<file path="config.mk">
export PLATFORM = ihp-sg13g2
export DESIGN_NAME = mem_access_ctrl
export DESIGN_NICKNAME = d
export VERILOG_FILES = /design/src/rtl/mem_access_ctrl_pkg.sv /design/src/rtl/mem_access_ctrl_lane.sv /design/src/rtl/mem_access_ctrl.sv
export SDC_FILE = /design/constraint.sdc
export NUM_CORES = 1
export LEC_CHECK = 0
export BUFFER_PORTS_ARGS = -buffer_cell sg13g2_buf_1
export CORE_MARGIN = 17
export CORE_UTILIZATION = 51
export DETAILED_ROUTE_END_ITERATION = 8
export PLACE_DENSITY = 0.93
export SYNTH_ARGS = -nofsm -noshare
export SYNTH_HDL_FRONTEND = slang
export SYNTH_SLANG_ARGS = --single-unit
export TNS_END_PERCENT = 5
</file>
<file path="constraint.sdc">
create_clock -name clk -period 3.85 [get_ports clk]
set_input_delay 0.9625 -clock clk [delete_from_list [all_inputs] [get_ports clk]]
set_output_delay 0.9625 -clock clk [all_outputs]
set_load 0.05 [all_outputs]
</file>
<file path="src/rtl/mem_access_ctrl_pkg.sv">
// Shared definitions for the MEM-stage access controller: load/store codes,
// controller state encodings and a helper that maps an instruction code to
// its access width.
package mem_access_ctrl_pkg;

   // Register-write load codes shared with the decode and write-back stages
   localparam logic [2:0] LB         = 3'd0;
   localparam logic [2:0] LH         = 3'd1;
   localparam logic [2:0] LW         = 3'd2;
   localparam logic [2:0] LBU        = 3'd4;
   localparam logic [2:0] LHU        = 3'd5;
   localparam logic [2:0] NOREGWRITE = 3'd7;

   // Store codes
   localparam logic [1:0] SB = 2'd0;
   localparam logic [1:0] SH = 2'd1;
   localparam logic [1:0] SW = 2'd2;

   // Controller state encodings
   localparam logic [1:0] IDLE   = 2'd0;
   localparam logic [1:0] ACCESS = 2'd1;
   localparam logic [1:0] DONE   = 2'd2;

   // Width of a memory access; SIZE_NONE marks codes that never touch memory
   typedef enum logic [1:0] {
      SIZE_BYTE = 2'd0,
      SIZE_HALF = 2'd1,
      SIZE_WORD = 2'd2,
      SIZE_NONE = 2'd3
   } access_size_t;

   // Access width of a load code; NOREGWRITE and unused codes have no width
   function automatic access_size_t load_size(input logic [2:0] load_type);
      access_size_t size;
      case (load_type)
         LB, LBU: size = SIZE_BYTE;
         LH, LHU: size = SIZE_HALF;
         LW:      size = SIZE_WORD;
         default: size = SIZE_NONE;
      endcase
      return size;
   endfunction

   // Access width of a store code; the unused fourth code has no width
   function automatic access_size_t store_size(input logic [1:0] store_type);
      access_size_t size;
      case (store_type)
         SB:      size = SIZE_BYTE;
         SH:      size = SIZE_HALF;
         SW:      size = SIZE_WORD;
         default: size = SIZE_NONE;
      endcase
      return size;
   endfunction

endpackage

</file>
<file path="src/rtl/mem_access_ctrl_lane.sv">
// Byte-lane logic for one load/store: decides whether the offset is legal
// for the access width and produces byte enables and lane-shifted store
// data. Loads produce no enables and no data. Codes without an access width
// are reported as illegal so they are rejected without touching memory.
module mem_byte_lane (
   input  logic [1:0]  offset,
   input  logic        mem_write,
   input  logic [2:0]  load_type,
   input  logic [1:0]  store_type,
   input  logic [31:0] store_data,
   output logic        legal,
   output logic [3:0]  byte_en,
   output logic [31:0] wdata
);
   import mem_access_ctrl_pkg::*;

   access_size_t size;

   // Classify the access and build enables/data for the addressed lanes
   always_comb begin
      size    = mem_write ? store_size(store_type) : load_size(load_type);
      legal   = 1'b0;
      byte_en = 4'b0000;
      wdata   = 32'h0000_0000;
      case (size)
         SIZE_BYTE: begin
            legal = 1'b1;
            if (mem_write) begin
               byte_en = 4'b0001 << offset;
               wdata   = store_data << {offset, 3'b000};
            end
         end
         SIZE_HALF: begin
            legal = (offset != 2'd3);
            if (mem_write) begin
               byte_en = 4'b0011 << offset;
               wdata   = store_data << {offset, 3'b000};
            end
         end
         SIZE_WORD: begin
            legal = (offset == 2'd0);
            if (mem_write) begin
               byte_en = 4'b1111;
               wdata   = store_data;
            end
         end
         default: begin
            legal = 1'b0;
         end
      endcase
   end

endmodule

</file>
<file path="src/rtl/mem_access_ctrl.sv">
// MEM-stage memory access controller. Accepts one load/store at a time from
// the pipeline, drives it onto a req/ack data memory, stalls the pipeline
// until it completes, and hands the returned word plus the low address bits
// to the load-extension unit. A timeout turns a silent memory into a bus
// error instead of a hung pipeline.
module mem_access_ctrl #(
   parameter  int TIMEOUT_CYCLES = 64,
   localparam int CNT_W = (TIMEOUT_CYCLES > 0) ? $clog2(TIMEOUT_CYCLES + 1) : 1
) (
   input  logic        clk,
   input  logic        rst,
   input  logic        MemReq,
   input  logic        MemWrite,
   input  logic [2:0]  LoadType,
   input  logic [1:0]  StoreType,
   input  logic [31:0] Addr,
   input  logic [31:0] StoreData,
   output logic        DmReq,
   output logic [29:0] DmAddr,
   output logic [3:0]  DmWe,
   output logic [31:0] DmWdata,
   input  logic        DmAck,
   input  logic [31:0] DmRdata,
   output logic        StallM,
   output logic [31:0] LoadWord,
   output logic [1:0]  LoadedBytesSelect,
   output logic        LoadValid,
   output logic        MisalignFault,
   output logic        BusError
);
   import mem_access_ctrl_pkg::*;

   localparam logic [CNT_W-1:0] CNT_LIMIT = CNT_W'(TIMEOUT_CYCLES - 1);
   localparam bit               TIMEOUT_EN = (TIMEOUT_CYCLES != 0);

   logic        lane_legal;
   logic [3:0]  lane_be;
   logic [31:0] lane_wdata;

   logic [1:0]       state_q, state_d;
   logic [CNT_W-1:0] cnt_q, cnt_d;
   logic             dm_req_q, dm_req_d;
   logic [29:0]      dm_addr_q, dm_addr_d;
   logic [3:0]       dm_we_q, dm_we_d;
   logic [31:0]      dm_wdata_q, dm_wdata_d;
   logic [31:0]      load_word_q, load_word_d;
   logic [1:0]       lbs_q, lbs_d;
   logic [1:0]       pend_off_q, pend_off_d;
   logic             pend_load_q, pend_load_d;
   logic             load_valid_q, load_valid_d;
   logic             misalign_q, misalign_d;
   logic             bus_err_q, bus_err_d;
   logic             stall;

   mem_byte_lane u_lane (
      .offset     (Addr[1:0]),
      .mem_write  (MemWrite),
      .load_type  (LoadType),
      .store_type (StoreType),
      .store_data (StoreData),
      .legal      (lane_legal),
      .byte_en    (lane_be),
      .wdata      (lane_wdata)
   );

   // Next-state, request latching, timeout counting and completion pulses
   always_comb begin
      state_d      = state_q;
      cnt_d        = cnt_q;
      dm_req_d     = dm_req_q;
      dm_addr_d    = dm_addr_q;
      dm_we_d      = dm_we_q;
      dm_wdata_d   = dm_wdata_q;
      load_word_d  = load_word_q;
      lbs_d        = lbs_q;
      pend_off_d   = pend_off_q;
      pend_load_d  = pend_load_q;
      load_valid_d = 1'b0;
      misalign_d   = 1'b0;
      bus_err_d    = 1'b0;
      stall        = 1'b0;
      case (state_q)
         IDLE: begin
            stall = MemReq;
            if (MemReq) begin
               if (lane_legal) begin
                  dm_req_d    = 1'b1;
                  dm_addr_d   = Addr[31:2];
                  dm_we_d     = lane_be;
                  dm_wdata_d  = lane_wdata;
                  pend_off_d  = Addr[1:0];
                  pend_load_d = ~MemWrite;
                  cnt_d       = '0;
                  state_d     = ACCESS;
               end else begin
                  misalign_d = 1'b1;
                  state_d    = DONE;
               end
            end
         end
         ACCESS: begin
            stall = 1'b1;
            if (DmAck) begin
               dm_req_d = 1'b0;
               dm_we_d  = 4'b0000;
               state_d  = DONE;
               if (pend_load_q) begin
                  load_word_d  = DmRdata;
                  lbs_d        = pend_off_q;
                  load_valid_d = 1'b1;
               end
            end else if (TIMEOUT_EN && (cnt_q == CNT_LIMIT)) begin
               dm_req_d    = 1'b0;
               dm_we_d     = 4'b0000;
               bus_err_d   = 1'b1;
               load_word_d = 32'h0000_0000;
               state_d     = DONE;
            end else if (TIMEOUT_EN) begin
               cnt_d = cnt_q + CNT_W'(1);
            end
         end
         DONE: begin
            state_d = IDLE;
         end
         default: begin
            state_d  = IDLE;
            dm_req_d = 1'b0;
            dm_we_d  = 4'b0000;
         end
      endcase
   end

   // Controller registers; reset abandons any access in flight
   always_ff @(posedge clk or posedge rst) begin
      if (rst) begin
         state_q      <= IDLE;
         cnt_q        <= '0;
         dm_req_q     <= 1'b0;
         dm_addr_q    <= 30'h0;
         dm_we_q      <= 4'b0000;
         dm_wdata_q   <= 32'h0000_0000;
         load_word_q  <= 32'h0000_0000;
         lbs_q        <= 2'b00;
         pend_off_q   <= 2'b00;
         pend_load_q  <= 1'b0;
         load_valid_q <= 1'b0;
         misalign_q   <= 1'b0;
         bus_err_q    <= 1'b0;
      end else begin
         state_q      <= state_d;
         cnt_q        <= cnt_d;
         dm_req_q     <= dm_req_d;
         dm_addr_q    <= dm_addr_d;
         dm_we_q      <= dm_we_d;
         dm_wdata_q   <= dm_wdata_d;
         load_word_q  <= load_word_d;
         lbs_q        <= lbs_d;
         pend_off_q   <= pend_off_d;
         pend_load_q  <= pend_load_d;
         load_valid_q <= load_valid_d;
         misalign_q   <= misalign_d;
         bus_err_q    <= bus_err_d;
      end
   end

   assign DmReq             = dm_req_q;
   assign DmAddr            = dm_addr_q;
   assign DmWe              = dm_we_q;
   assign DmWdata           = dm_wdata_q;
   assign StallM            = stall;
   assign LoadWord          = load_word_q;
   assign LoadedBytesSelect = lbs_q;
   assign LoadValid         = load_valid_q;
   assign MisalignFault     = misalign_q;
   assign BusError          = bus_err_q;

endmodule
</file>
# --- Word level (Yosys, flattened, before mapping) ---
# Index checks and enable logic that the tools add are counted.
totals:
  reg_bits: 116
  latchBits: 0
  ram_bits: 0
  romBits: 0
  in_bits: 106
  out_inout_bits: 105
  wordCells: 97
  n_memories: 0
classes:
  n_addsub: 1
  n_mul: 0
  div: 0
  magnitude_cmp: 0
  eq_ne: 18
  shift: 3
  n_mux: 44
  bitwise_logic: 2
  reduce_logical: 16
op_table:
  columns: ["operator", "count"]
  rows:
  - ["32-bit 2-to-1 mux", 5]
  - ["32-bit one-hot mux with 2 select lines", 1]
  - ["32-bit by 5-bit left shift with 32-bit output", 1]
  - ["4-bit 2-to-1 mux", 7]
  - ["7-bit 2-to-1 mux", 4]
  - ["4-bit one-hot mux with 3 select lines", 2]
  - ["7-bit one-hot mux with 2 select lines", 1]
  - ["1-bit 2-to-1 mux", 13]
  - ["2-bit one-hot mux with 3 select lines", 2]
  - ["2-bit 2-to-1 mux", 5]
  - ["2-bit != test (second input constant)", 5]
  - ["3-bit AND reduction", 3]
  - ["2-bit logical NOT", 4]
  - ["7-bit by 1-bit adder with 7-bit output (second input constant)", 1]
  - ["7-bit by 6-bit equality test with 1-bit output (second input constant)", 1]
  - ["2-bit by 1-bit equality test with 1-bit output (second input constant)", 3]
  - ["2-bit equality test (second input constant)", 3]
  - ["3-bit equality test (second input constant)", 2]
  - ["1-bit one-hot mux with 3 select lines", 2]
  - ["2-bit OR reduction", 3]
  - ["5-bit AND reduction", 1]
  - ["2-bit one-hot mux with 2 select lines", 1]
  - ["4-bit AND reduction", 1]
  - ["2-bit nonzero test", 2]
  - ["other kinds (10)", 11]

# --- Logic depth before layout (Yosys ltp) ---
# Gate-level depths: netlist of the first run.
depth:
  depth_word: 9
  mapped_depth: 9
  ltp_nobuf: 5

# --- Cells and area by module ---
# From an unflattened synthesis of the first run, not the netlist that was laid out.
hier_totals:
  cells_unflattened: 571
  hier_area_um2: 10610.5
modules_own_cells:
  columns: ["module", "instances", "cells_each", "area_per_inst_um2", "seq_area_each_um2"]
  rows:
  - ["mem_access_ctrl", 1, 408, 9066.5, 5682.7]
  - ["mem_byte_lane", 1, 163, 1544.0, 0.0]

# --- Least setup slack after synthesis of the first run ---
# OpenSTA, ideal clock, no wires.
synth_timing:
  path_type: "input-to-output"
  start: "input MemReq"
  end: "output StallM"
  t_arrival_ps: 1270
  t_required_ps: 2888
  slack_ps: 1617
  cell_stages: 2
  n_path_buf: 0
  path_cell_list: "nand2_1 -> nand2_1"
synth_between:
  elab_chain_cells: 1
synth_rtl:
  columns: ["item", "line", "source"]
  rows:
  - ["from (decl)", "mem_access_ctrl.sv:12", "input logic MemReq,"]
  - ["1-bit one-hot mux with 2 select lines", "mem_access_ctrl.sv:82", "case (state_q)"]
  - ["to (decl)", "mem_access_ctrl.sv:24", "output logic StallM,"]
# No other way between the ends.

# --- Worst setup path in the final report of the first run ---
layout_timing:
  start: "input Addr[1]"
  end: "register dm_addr_q[19] (netlist: DmAddr[19])"
layout_between:
  elab_chain_cells: 3
  elab_cells_between_ends: 4
  cone_classes: "eq/ne: 1; mux: 1; reduce/logical: 2"
layout_rtl:
  columns: ["item", "line", "source"]
  rows:
  - ["from (decl)", "mem_access_ctrl.sv:16", "input logic [31:0] Addr,"]
  - ["2-bit != test or 2-bit logical NOT (tied branches)", "mem_access_ctrl_lane.sv:34, mem_access_ctrl_lane.sv:41", null]
  - ["1-bit one-hot mux with 3 select lines (*)", "mem_access_ctrl_lane.sv:25", "case (size)"]
  - ["3-bit AND reduction (no source line) (*)", null, null]
  - ["to (signal assigned)", "mem_access_ctrl.sv:153", "dm_addr_q <= dm_addr_d;"]
  - ["to (decl)", "mem_access_ctrl.sv:43", "logic [29:0] dm_addr_q, dm_addr_d;"]
# Every way passes the cells marked *; elsewhere a longest branch is shown, timed or not.
# A chain may end at the register's enable or synchronous reset.

==> out/qor.yml, run 1 <==
min_period_over_period: 0.624
cts-buffers-inserted: 49
syn_area_um2: 10100
hold_path_class: "flip-flop to flip-flop"
grt-ovfl-total: 0
start_kind: "input port"
grt_max_degree: 17
grt_usage: 0.101
drc: 0
cap_viol_max_count: 0
initial_core_util: 0.530
drt_pass1_iterations: 4
grt_first_pass_wirelength_um: 35200
fp.dieW_um: 175
wl_metal3_um: 11300
clkLatencyLatePin_ns: 0.36
htree_levels: 5
port-buffer-count: 210
postCtsResizedCells: 0
finalPower_mw: 5.88
core_um2: 19100
combPwrFrac: 0.279
num_io_pins: 211
cts_buffer_depth: 3
min_period_ns: 2.40
syn_inst: 519
p_sw_mw: 1.85
relSlewSlack: 0.821
drive_above_1_share: 0.0691
die_height_um: 175
cp.required_ns: 4.09
cts_tree: "built"
hold_viol_final: 0
vdd.ir_drop.worst_mv: 3.12
internal_power_mw: 4.02
synth_flop_cell: "dfrbpq_1"
cts_sinks: 116
violations: "fanout limit"
finalSetupTns_ns: 0
worst_slack_ns: 1.45
ys_types: 32
detailedPlace.worstSlack_ns: 1.05
cts_root_buf: "buf_8"
wl_um: 23300
syn2layout_area_growth_pct: 28.0
synth_fp_nets: 625
critical_path.max_fanout: 8
p_clk_frac: 0.291
yosys_warnings: 1
ys_seq_elements: 116
status: "complete, but fails checks"
wl_metal2_um: 11600
power_density_nw_per_um2: 453
wl_per_cell_um: 28.8
final-setup-viol-count: 0
worst_slew_pin_slew_ns: 0.449
crit_type: "input port to flip-flop"
nFillCells: 879
placed_area_um2: 11400
finalClockSkew_ns: 0.0120
grt_pass1_vias: 4914
cts_setup_buffers: 0
hold_buffers: 0
seq_power_share: 0.430
arrival_ns: 2.64
switching_share: 0.316
via_count: 4698
dp_hpwl_um: 18100
synth-seq-area-share: 0.560
path_clk_slew_ns: 0.02
drt-initial-drc-count: 222
grt_setup_unrepaired: "false"
nNetsFinal: 906
routed-wl-metal4_um: 406
maxSlewViolCount: 0
fmax_mhz: 416
p_leak_nw: 486
final_antenna_net_count: 0
nWellTaps: 0
antenna_found_initial: 0
post-route-cell-area_um2: 13000
die_area_um2: 30600
maxUsedRoutingLayer: "Metal4"
rows: 36
viasPerCell: 5.80
synth_area_per_cell_um2: 19.5
antenna_cells: 0
place.gp.congestion: 0.599
end_kind: "flip-flop"
drv_fanout: 1
-- worst max-delay path: stages --
cell      delay [ns]
buf_1           0.12
or2_1           0.13
a221oi_1        0.16
nor4_2          0.09
nor2_1          0.36
buf_2           0.24
buf_1           0.14
buf_1           0.23
mux2_1          0.21
-- sequential cells by signal, summed over array words and instances, names as in the netlist --
signal	cells
cnt_q	7
BusError	1
MisalignFault	1
LoadValid	1
LoadWord	32
pend_load_q	1
DmWe	4
DmAddr	30
LoadedBytesSelect	2
pend_off_q	2
state_q	2
DmReq	1
DmWdata	32
-- cell usage in the layout (no fill, tap or decap), drive strengths merged --
| master | netlist | routed |
|---|---|---|
| nand3 | 1 | 1 |
| nor3 | 4 | 4 |
| or3 | 1 | 1 |
| and2 | 17 | 17 |
| nand4 | 2 | 2 |
| and4 | 1 | 1 |
| buf | 38 | 317 |
| nand2b | 5 | 5 |
| a21o | 1 | 1 |
| mux2 | 71 | 71 |
| nand2 | 96 | 96 |
| or2 | 3 | 3 |
| and3 | 2 | 2 |
| nor2 | 16 | 16 |
| inv | 25 | 37 |
| a22oi | 21 | 21 |
| o21ai | 66 | 66 |
| nor2b | 6 | 6 |
| a221oi | 1 | 1 |
| a21oi | 21 | 21 |
| dfrbpq | 116 | 116 |
| nand3b | 1 | 1 |
| nor4 | 4 | 4 |
-- cell type report --
type                            count  area [µm²]  share of cell area
Sequential cell                   116        5680               0.438
Multi-Input combinational cell    340        3640               0.281
Timing Repair Buffer              268        1950               0.150
Clock inverter                     12        65.3             0.00503
Inverter                           25         136              0.0105
Clock buffer                       49        1500               0.116
-- path summary, 6_finish.rpt --
| check | start | endpoint | slack, ns | cells after the start |
|---|---|---|---|---|
| max in group asynchronous | rst | DmWdata[14] | 2.09 | 5 |
| setup reg to reg | state_q[0] | DmAddr[19] | 2.00 | 7 |
| hold / removal | LoadWord[5] | LoadWord[5] | 0.29 | 2 |
| hold reg to reg | LoadWord[5] | LoadWord[5] | 0.29 | 2 |
| min in group asynchronous | rst | DmAddr[25] | 0.97 | 2 |
| setup / recovery | Addr[1] | DmAddr[19] | 1.45 | 9 |
-- layer usage --
layer | GRT usage | up-vias
Metal5 | 0 | -
Metal4 | 0 | 0
Metal3 | 0.170 | 91
Metal2 | 0.240 | 2174
Metal1 | - | 2433
-- kinds of logic (layout without fill, tap and decap cells) --
family,Yosys count,after routing,synth area share
flip-flops,116,116,0.560
buffers and inverters,63,354,0.0805
AND/OR/NAND/NOR,159,159,0.128
AO/OA/AOI/OAI,110,110,0.104
multiplexers,71,71,0.127
-- per-stage QoR --
| step | hold WS, ns | instances | utilization |
|---|---|---|---|
| 2_1_floorplan | 0.274 | 519 | - |
| 3_3_place_gp | 0.270 | 749 | 0.596 |
| 3_5_place_dp | 0.275 | 749 | 0.596 |
| 4_1_cts | 0.287 | 810 | 0.678 |
| 5_1_grt | 0.297 | 810 | 0.678 |
| 6_report | 0.288 | 810 | 0.678 |
-- synth_stat cells (4+ instances only) --
cell type | n | area, µm²
nor2_1 | 16 | 116
buf_2 | 4 | 36.3
nand2b_1 | 4 | 36.3
a21oi_1 | 19 | 172
buf_16 | 7 | 318
mux2_1 | 71 | 1290
nand2_1 | 96 | 697
a22oi_1 | 21 | 228
and2_1 | 17 | 154
nor2b_1 | 5 | 45.4
inv_1 | 25 | 136
o21ai_1 | 66 | 599
buf_8 | 4 | 94.3
buf_1 | 14 | 102
dfrbpq_1 | 116 | 5680
buf_4 | 9 | 131
-- power by group through the flow --
| stage | clock network [mW] | registers [mW] | logic, mW |
|---|---|---|---|
| after floorplan | 0 | 3.24 | 0.554 |
| after global placement | 0 | 2.51 | 1.60 |
| after detailed placement | 0 | 2.53 | 1.64 |
| after CTS | 1.72 | 2.53 | 1.65 |
| after global routing | 1.79 | 2.57 | 1.73 |
| final | 1.71 | 2.53 | 1.64 |
No activity file was read; power rests on OpenSTA's default activity.
==> inputs of run 2 (changes only) <==
--- a/config.mk
+++ b/config.mk
@@ -7,9 +7,9 @@
 export LEC_CHECK = 0
 export BUFFER_PORTS_ARGS = -buffer_cell sg13g2_buf_1
 export CORE_MARGIN = 17
-export CORE_UTILIZATION = 51
+export CORE_UTILIZATION = 46
 export DETAILED_ROUTE_END_ITERATION = 8
-export PLACE_DENSITY = 0.93
+export PLACE_DENSITY = 0.89
 export SYNTH_ARGS = -nofsm -noshare
 export SYNTH_HDL_FRONTEND = slang
 export SYNTH_SLANG_ARGS = --single-unit
==> constraint.sdc (replaced) <==
create_clock -name clk -period 2.1 [get_ports clk]
set_input_delay 0.525 -clock clk [delete_from_list [all_inputs] [get_ports clk]]
set_output_delay 0.525 -clock clk [all_outputs]
set_load 0.05 [all_outputs]
==> run 2 against run 1 <==
  * The flow still finishes with violations (fanout limit)
  * Die area rose by 8.7%
  * Total power is 84% higher
  * Global-route usage shrank 0.68 points
  * Critical path depth is 5 lower
  * Largest cell class unchanged
  * Largest power group unchanged
==> out/qor.yml, run 2 (synthesized netlist as in run 1, its figures left out) <==
cts-buffers-inserted: 49
finalClockSkew_ns: 0.0128
path_clk_slew_ns: 0.02
fmax_mhz: 587
num_io_pins: 211
cts_sinks: 116
wl_um: 23500
final-setup-viol-count: 0
grt_usage: 0.0939
grt_setup_unrepaired: "false"
power_density_nw_per_um2: 826
drt_pass1_iterations: 6
end_kind: "output pin"
wl_per_cell_um: 28.7
antenna_found_initial: 0
vdd.ir_drop.worst_mv: 11.1
post-route-cell-area_um2: 13100
setup.worst_path.start: "state_q[0]"
die_area_um2: 33300
syn2layout_area_growth_pct: 28.8
crit_type: "flip-flop to output pin"
hold_buffers: 0
clkLatencyLatePin_ns: 0.37
cts_root_buf: "buf_8"
final_util: 0.615
worst_slew_pin_slew_ns: 0.394
postCtsResizedCells: 0
final_antenna_net_count: 0
holdPathStages: 2
cap_viol_max_count: 0
hold_viol_final: 0
cts_setup_buffers: 0
viasPerCell: 5.74
hold_path_class: "flip-flop to flip-flop"
htree_levels: 5
hp-start: "LoadWord[23]"
nWellTaps: 0
grt_pass1_vias: 4946
port-buffer-count: 210
via_count: 4681
finalSetupTns_ns: 0
p_leak_nw: 620
cp.required_ns: 1.57
finalPower_mw: 10.8
r2r-end: "LoadWord[15]"
regToRegSetupSlack_ns: 0.60
core_um2: 21200
min_period_ns: 1.70
reg2reg_depth: 6
status: "complete, but fails checks"
grt_max_degree: 17
worstHoldEndpoint: "LoadWord[23]"
start_kind: "flip-flop"
rows: 38
initial_core_util: 0.478
dp_hpwl_um: 18300
timing.rr.start: "cnt_q[2]"
placed_area_um2: 11500
grt_first_pass_wirelength_um: 35400
relSlewSlack: 0.843
drive_above_1_share: 0.0797
cts_buffer_depth: 3
nNetsFinal: 912
maxSlewViolCount: 0
fp.dieW_um: 182
grt-ovfl-total: 0
cts_tree: "built"
violations: "fanout limit"
antenna_cells: 0
drt-initial-drc-count: 225
arrival_ns: 1.18
critical_path.max_fanout: 7
drc: 0
min_period_over_period: 0.811
mostFrequentLayoutCell: "buf_1"
die_height_um: 182
place.gp.congestion: 0.601
layout_common_cells: "265 x buf_1, 116 x dfrbpq_1, 96 x nand2_1, 71 x mux2_1, 66 x o21ai_1"
drv_fanout: 1
-- run 2: cell count changes in the layout (fill, tap and decap cells not counted) --
cell   change
buf_2      +5
inv_2      +1
buf_1      -2
buf_8      +1
inv_1      -1
buf_4      +2
-- run 2: final cells by class --
class	instances	area [µm²]
fill	1011	8170
sequential	116	5680
multi-input combinational	340	3640
timing repair buffer	274	2030
clock buffer	49	1500
inverter	25	138
clock inverter	12	65.3
-- run 2: per-layer routing --
| layer | up-vias | wire length [µm] | GRT usage |
|---|---|---|---|
| Metal5 | - | 48 | 0.000526 |
| Metal4 | 4 | 506 | 0.00135 |
| Metal3 | 103 | 11700 | 0.165 |
| Metal2 | 2126 | 11200 | 0.214 |
| Metal1 | 2448 | - | - |
-- run 2: how the worst max path moves through the flow --
stage                             end  slack (ns)  cells past startpoint
final                          StallM        0.40                      4
after floorplan              BusError        0.35                      1
after CTS                      StallM        0.38                      4
after global placement     DmWdata[9]        0.23                      8
after detailed placement  DmWdata[27]        0.17                      8
after global routing           StallM        0.31                      4
-- run 2: where the power goes --
part | switching (mW) | internal, mW
clock network | 0.899 | 2.27
logic | 2.16 | 0.836
registers | 0.344 | 4.28
total | 3.40 | 7.39
-- run 2: per-stage QoR --
step                instances  setup WS [ns]  hold WS (ns)
floorplan                 519          0.350         0.274
finish                    816          0.396         0.279
global route              816          0.309         0.292
CTS                       816          0.382         0.284
detailed placement        755          0.173         0.276
global placement          755          0.225         0.269
-- run 2: worst max-delay path: stages, from the launching register on --
cell      delay [ns]
dfrbpq_1        0.23
nor2_1          0.16
nand2_1         0.16
nand2_1         0.06
buf_1           0.22
==> inputs of run 3 (changes only) <==
--- a/config.mk
+++ b/config.mk
@@ -5,6 +5,7 @@
 export SDC_FILE = /design/constraint.sdc
 export NUM_CORES = 1
 export LEC_CHECK = 0
+export ABC_AREA = 1
 export BUFFER_PORTS_ARGS = -buffer_cell sg13g2_buf_1
 export CORE_MARGIN = 17
 export CORE_UTILIZATION = 46
==> constraint.sdc (replaced) <==
create_clock -name clk -period 1.4 [get_ports clk]
set_input_delay 0.35 -clock clk [delete_from_list [all_inputs] [get_ports clk]]
set_output_delay 0.35 -clock clk [all_outputs]
set_load 0.05 [all_outputs]
==> run 3 against run 2 <==
  * The flow still finishes with violations (fanout limit)
  * Core utilization rose by 2.1 points
  * Count of clock-buffer cells in the layout unchanged
  * Clock skew shrank 0.0032 ns
  * Synthesized area fell by 1.6%
  * Combinational power increased by 40%
  * Global-route usage increased by 0.15 points
  * Hold slack lost 0.12 ns
  * Sequential share of layout area shrank 1.1 points
  * Cell count rose by 9.7%
  * Die area shrank 1.3%
  * Clock power increased by 48%
==> out/qor.yml, run 3 <==
drv_fanout: 1
end_kind: "output pin"
synth_flop_cell: "dfrbpq_1"
final_antenna_net_count: 0
drc: 0
fmax_mhz: 749
fp.dieW_um: 181
htree_levels: 5
cts_tree: "built"
core_um2: 21100
nWellTaps: 0
crit_buf_inv: 2
grt_usage: 0.0953
cts_buffer_depth: 3
synth_area_per_cell_um2: 17.6
p_clk_frac: 0.302
hold_path_class: "input port to flip-flop"
synth_fp_nets: 672
cts_setup_buffers: 0
mostFrequentLayoutCell: "buf_1"
p_sw_mw: 4.76
violations: "fanout limit"
ys_top_cells_by_area: "dfrbpq_1 57%, nand2_1 7.9%, nand3_1 6.2%"
nNetsFinal: 991
ys_types: 27
p_leak_nw: 586
switching_share: 0.306
finalClockSkew_ns: 0.00961
place.gp.congestion: 0.601
die_height_um: 181
final-setup-viol-count: 0
relSlewSlack: 0.895
drt-initial-drc-count: 243
grt-ovfl-total: 0
syn2layout_area_growth_pct: 34.4
dp_cells: 834
viasPerCell: 5.66
grt_pass1_vias: 5302
cts-buffers-inserted: 49
finalPower_mw: 15.6
arrival_ns: 0.98
finalSetupTns_ns: 0
yosysTopAreaCellShare: 0.570
antenna_found_initial: 0
worst_slew_pin_slew_ns: 0.264
layout_common_cells: "280 x buf_1, 116 x dfrbpq_1, 108 x nand2_1, 68 x nand3_1, 42 x inv_1"
grt_first_pass_wirelength_um: 36000
grt_setup_unrepaired: "false"
min_period_over_period: 0.953
combPwrFrac: 0.269
critPathSlowestCell: "buf_1"
cp_top_family: "buffers and inverters"
drt_pass1_iterations: 4
seq_power_share: 0.429
dp_hpwl_um: 19000
status: "complete, but fails checks"
internal_power_mw: 10.8
hold_viol_final: 0
crit_type: "flip-flop to output pin"
wl_um: 23600
yosys_warnings: 1
path_clk_slew_ns: 0.02
path_cells: "inv_1, a21oi_1, buf_1"
cp.required_ns: 1.05
synth_area_leader_cell: "dfrbpq_1"
final_util: 0.636
start_kind: "flip-flop"
synth-seq-area-share: 0.570
cts_root_buf: "buf_8"
num_io_pins: 211
synth_commonest_cells: "116 x dfrbpq_1, 108 x nand2_1, 68 x nand3_1, 41 x a21oi_1, 37 x o21ai_1"
stdcell_count: 895
power_density_nw_per_um2: 1160
maxSlewViolCount: 0
ys_seq_elements: 116
grt_max_degree: 17
drive_above_1_share: 0.106
syn_area_um2: 9980
initial_core_util: 0.473
clkLatencyLatePin_ns: 0.36
antenna_cells: 0
wl_per_cell_um: 26.3
cpPeakStageDelay_ns: 0.24
synth.most_common_cell: "dfrbpq_1"
die_area_um2: 32900
min_period_ns: 1.33
critical_path.max_fanout: 3
via_count: 5062
syn_inst: 566
rows: 38
cap_viol_max_count: 0
cts_sinks: 116
vdd.ir_drop.worst_mv: 24.3
port-buffer-count: 210
-- run 3: area by class of cell --
| cell class | count | area (µm²) |
|---|---|---|
| fill | 1031 | 7690 |
| timing repair buffer | 304 | 2360 |
| multi-input combinational | 378 | 3570 |
| sequential | 116 | 5680 |
| inverter | 36 | 225 |
| clock inverter | 12 | 65.3 |
| clock buffer | 49 | 1500 |
-- run 3: what timing repair did --
| action | in CTS | in global routing |
|---|---|---|
| hold buffers | 0 | 0 |
| gates resized for setup | 0 | 1 |
| setup endpoints to repair | 0 | 5 |
-- run 3: power groups by stage --
stage          Sequential (mW)  Clock (mW)  Combinational [mW]
2_1_floorplan             8.46           0                1.26
3_3_place_gp              6.65           0                4.15
3_5_place_dp              6.69           0                4.23
4_1_cts                   6.67        4.75                4.23
5_1_grt                   6.77        4.93                4.44
6_report                  6.67        4.69                4.19
-- run 3: metrics by stage --
| step | hold slack (ns) | setup slack, ns | cell area (µm²) |
|---|---|---|---|
| after floorplan | 0.267 | 0.143 | 9980 |
| after global placement | 0.276 | 0.0171 | 11800 |
| after detailed placement | 0.280 | -0.0635 | 11800 |
| after CTS | 0.132 | 0.0569 | 13400 |
| after global routing | 0.126 | 0.000896 | 13400 |
| final | 0.157 | 0.0652 | 13400 |
-- run 3: worst min-delay path, stage by stage --
cell and delay (ns):
buf_1 0.05, nand3_1 0.04, nand2_1 0.04
-- run 3: cells by family (layout without fill, tap and decap cells) --
logic type,count (synthesis),in the layout,synth area share
AND/OR/NAND/NOR,242,242,0.199
flip-flops,116,116,0.570
AO/OA/AOI/OAI,103,103,0.0990
buffers and inverters,72,401,0.0722
multiplexers,33,33,0.0600
-- run 3: worst paths after layout --
kind | startpoint | slack [ns] | to | depth (start not counted)
max | state_q[0] | 0.07 | StallM | 3
min | DmRdata[13] | 0.16 | LoadWord[13] | 3
max reg2reg | cnt_q[0] | 0.11 | LoadWord[4] | 9
min reg2reg | DmWdata[1] | 0.29 | DmWdata[1] | 2
max in group asynchronous | rst | 0.72 | DmWdata[5] | 4
min in group asynchronous | rst | 0.24 | DmAddr[19] | 2
-- run 3: layer usage --
layer / global-route usage / vias up / wire (µm)
Metal5: 0 / - / 0
Metal4: 0.000273 / 0 / 503
Metal3: 0.154 / 113 / 10600
Metal2: 0.237 / 2294 / 12400
Metal1: - / 2655 / -
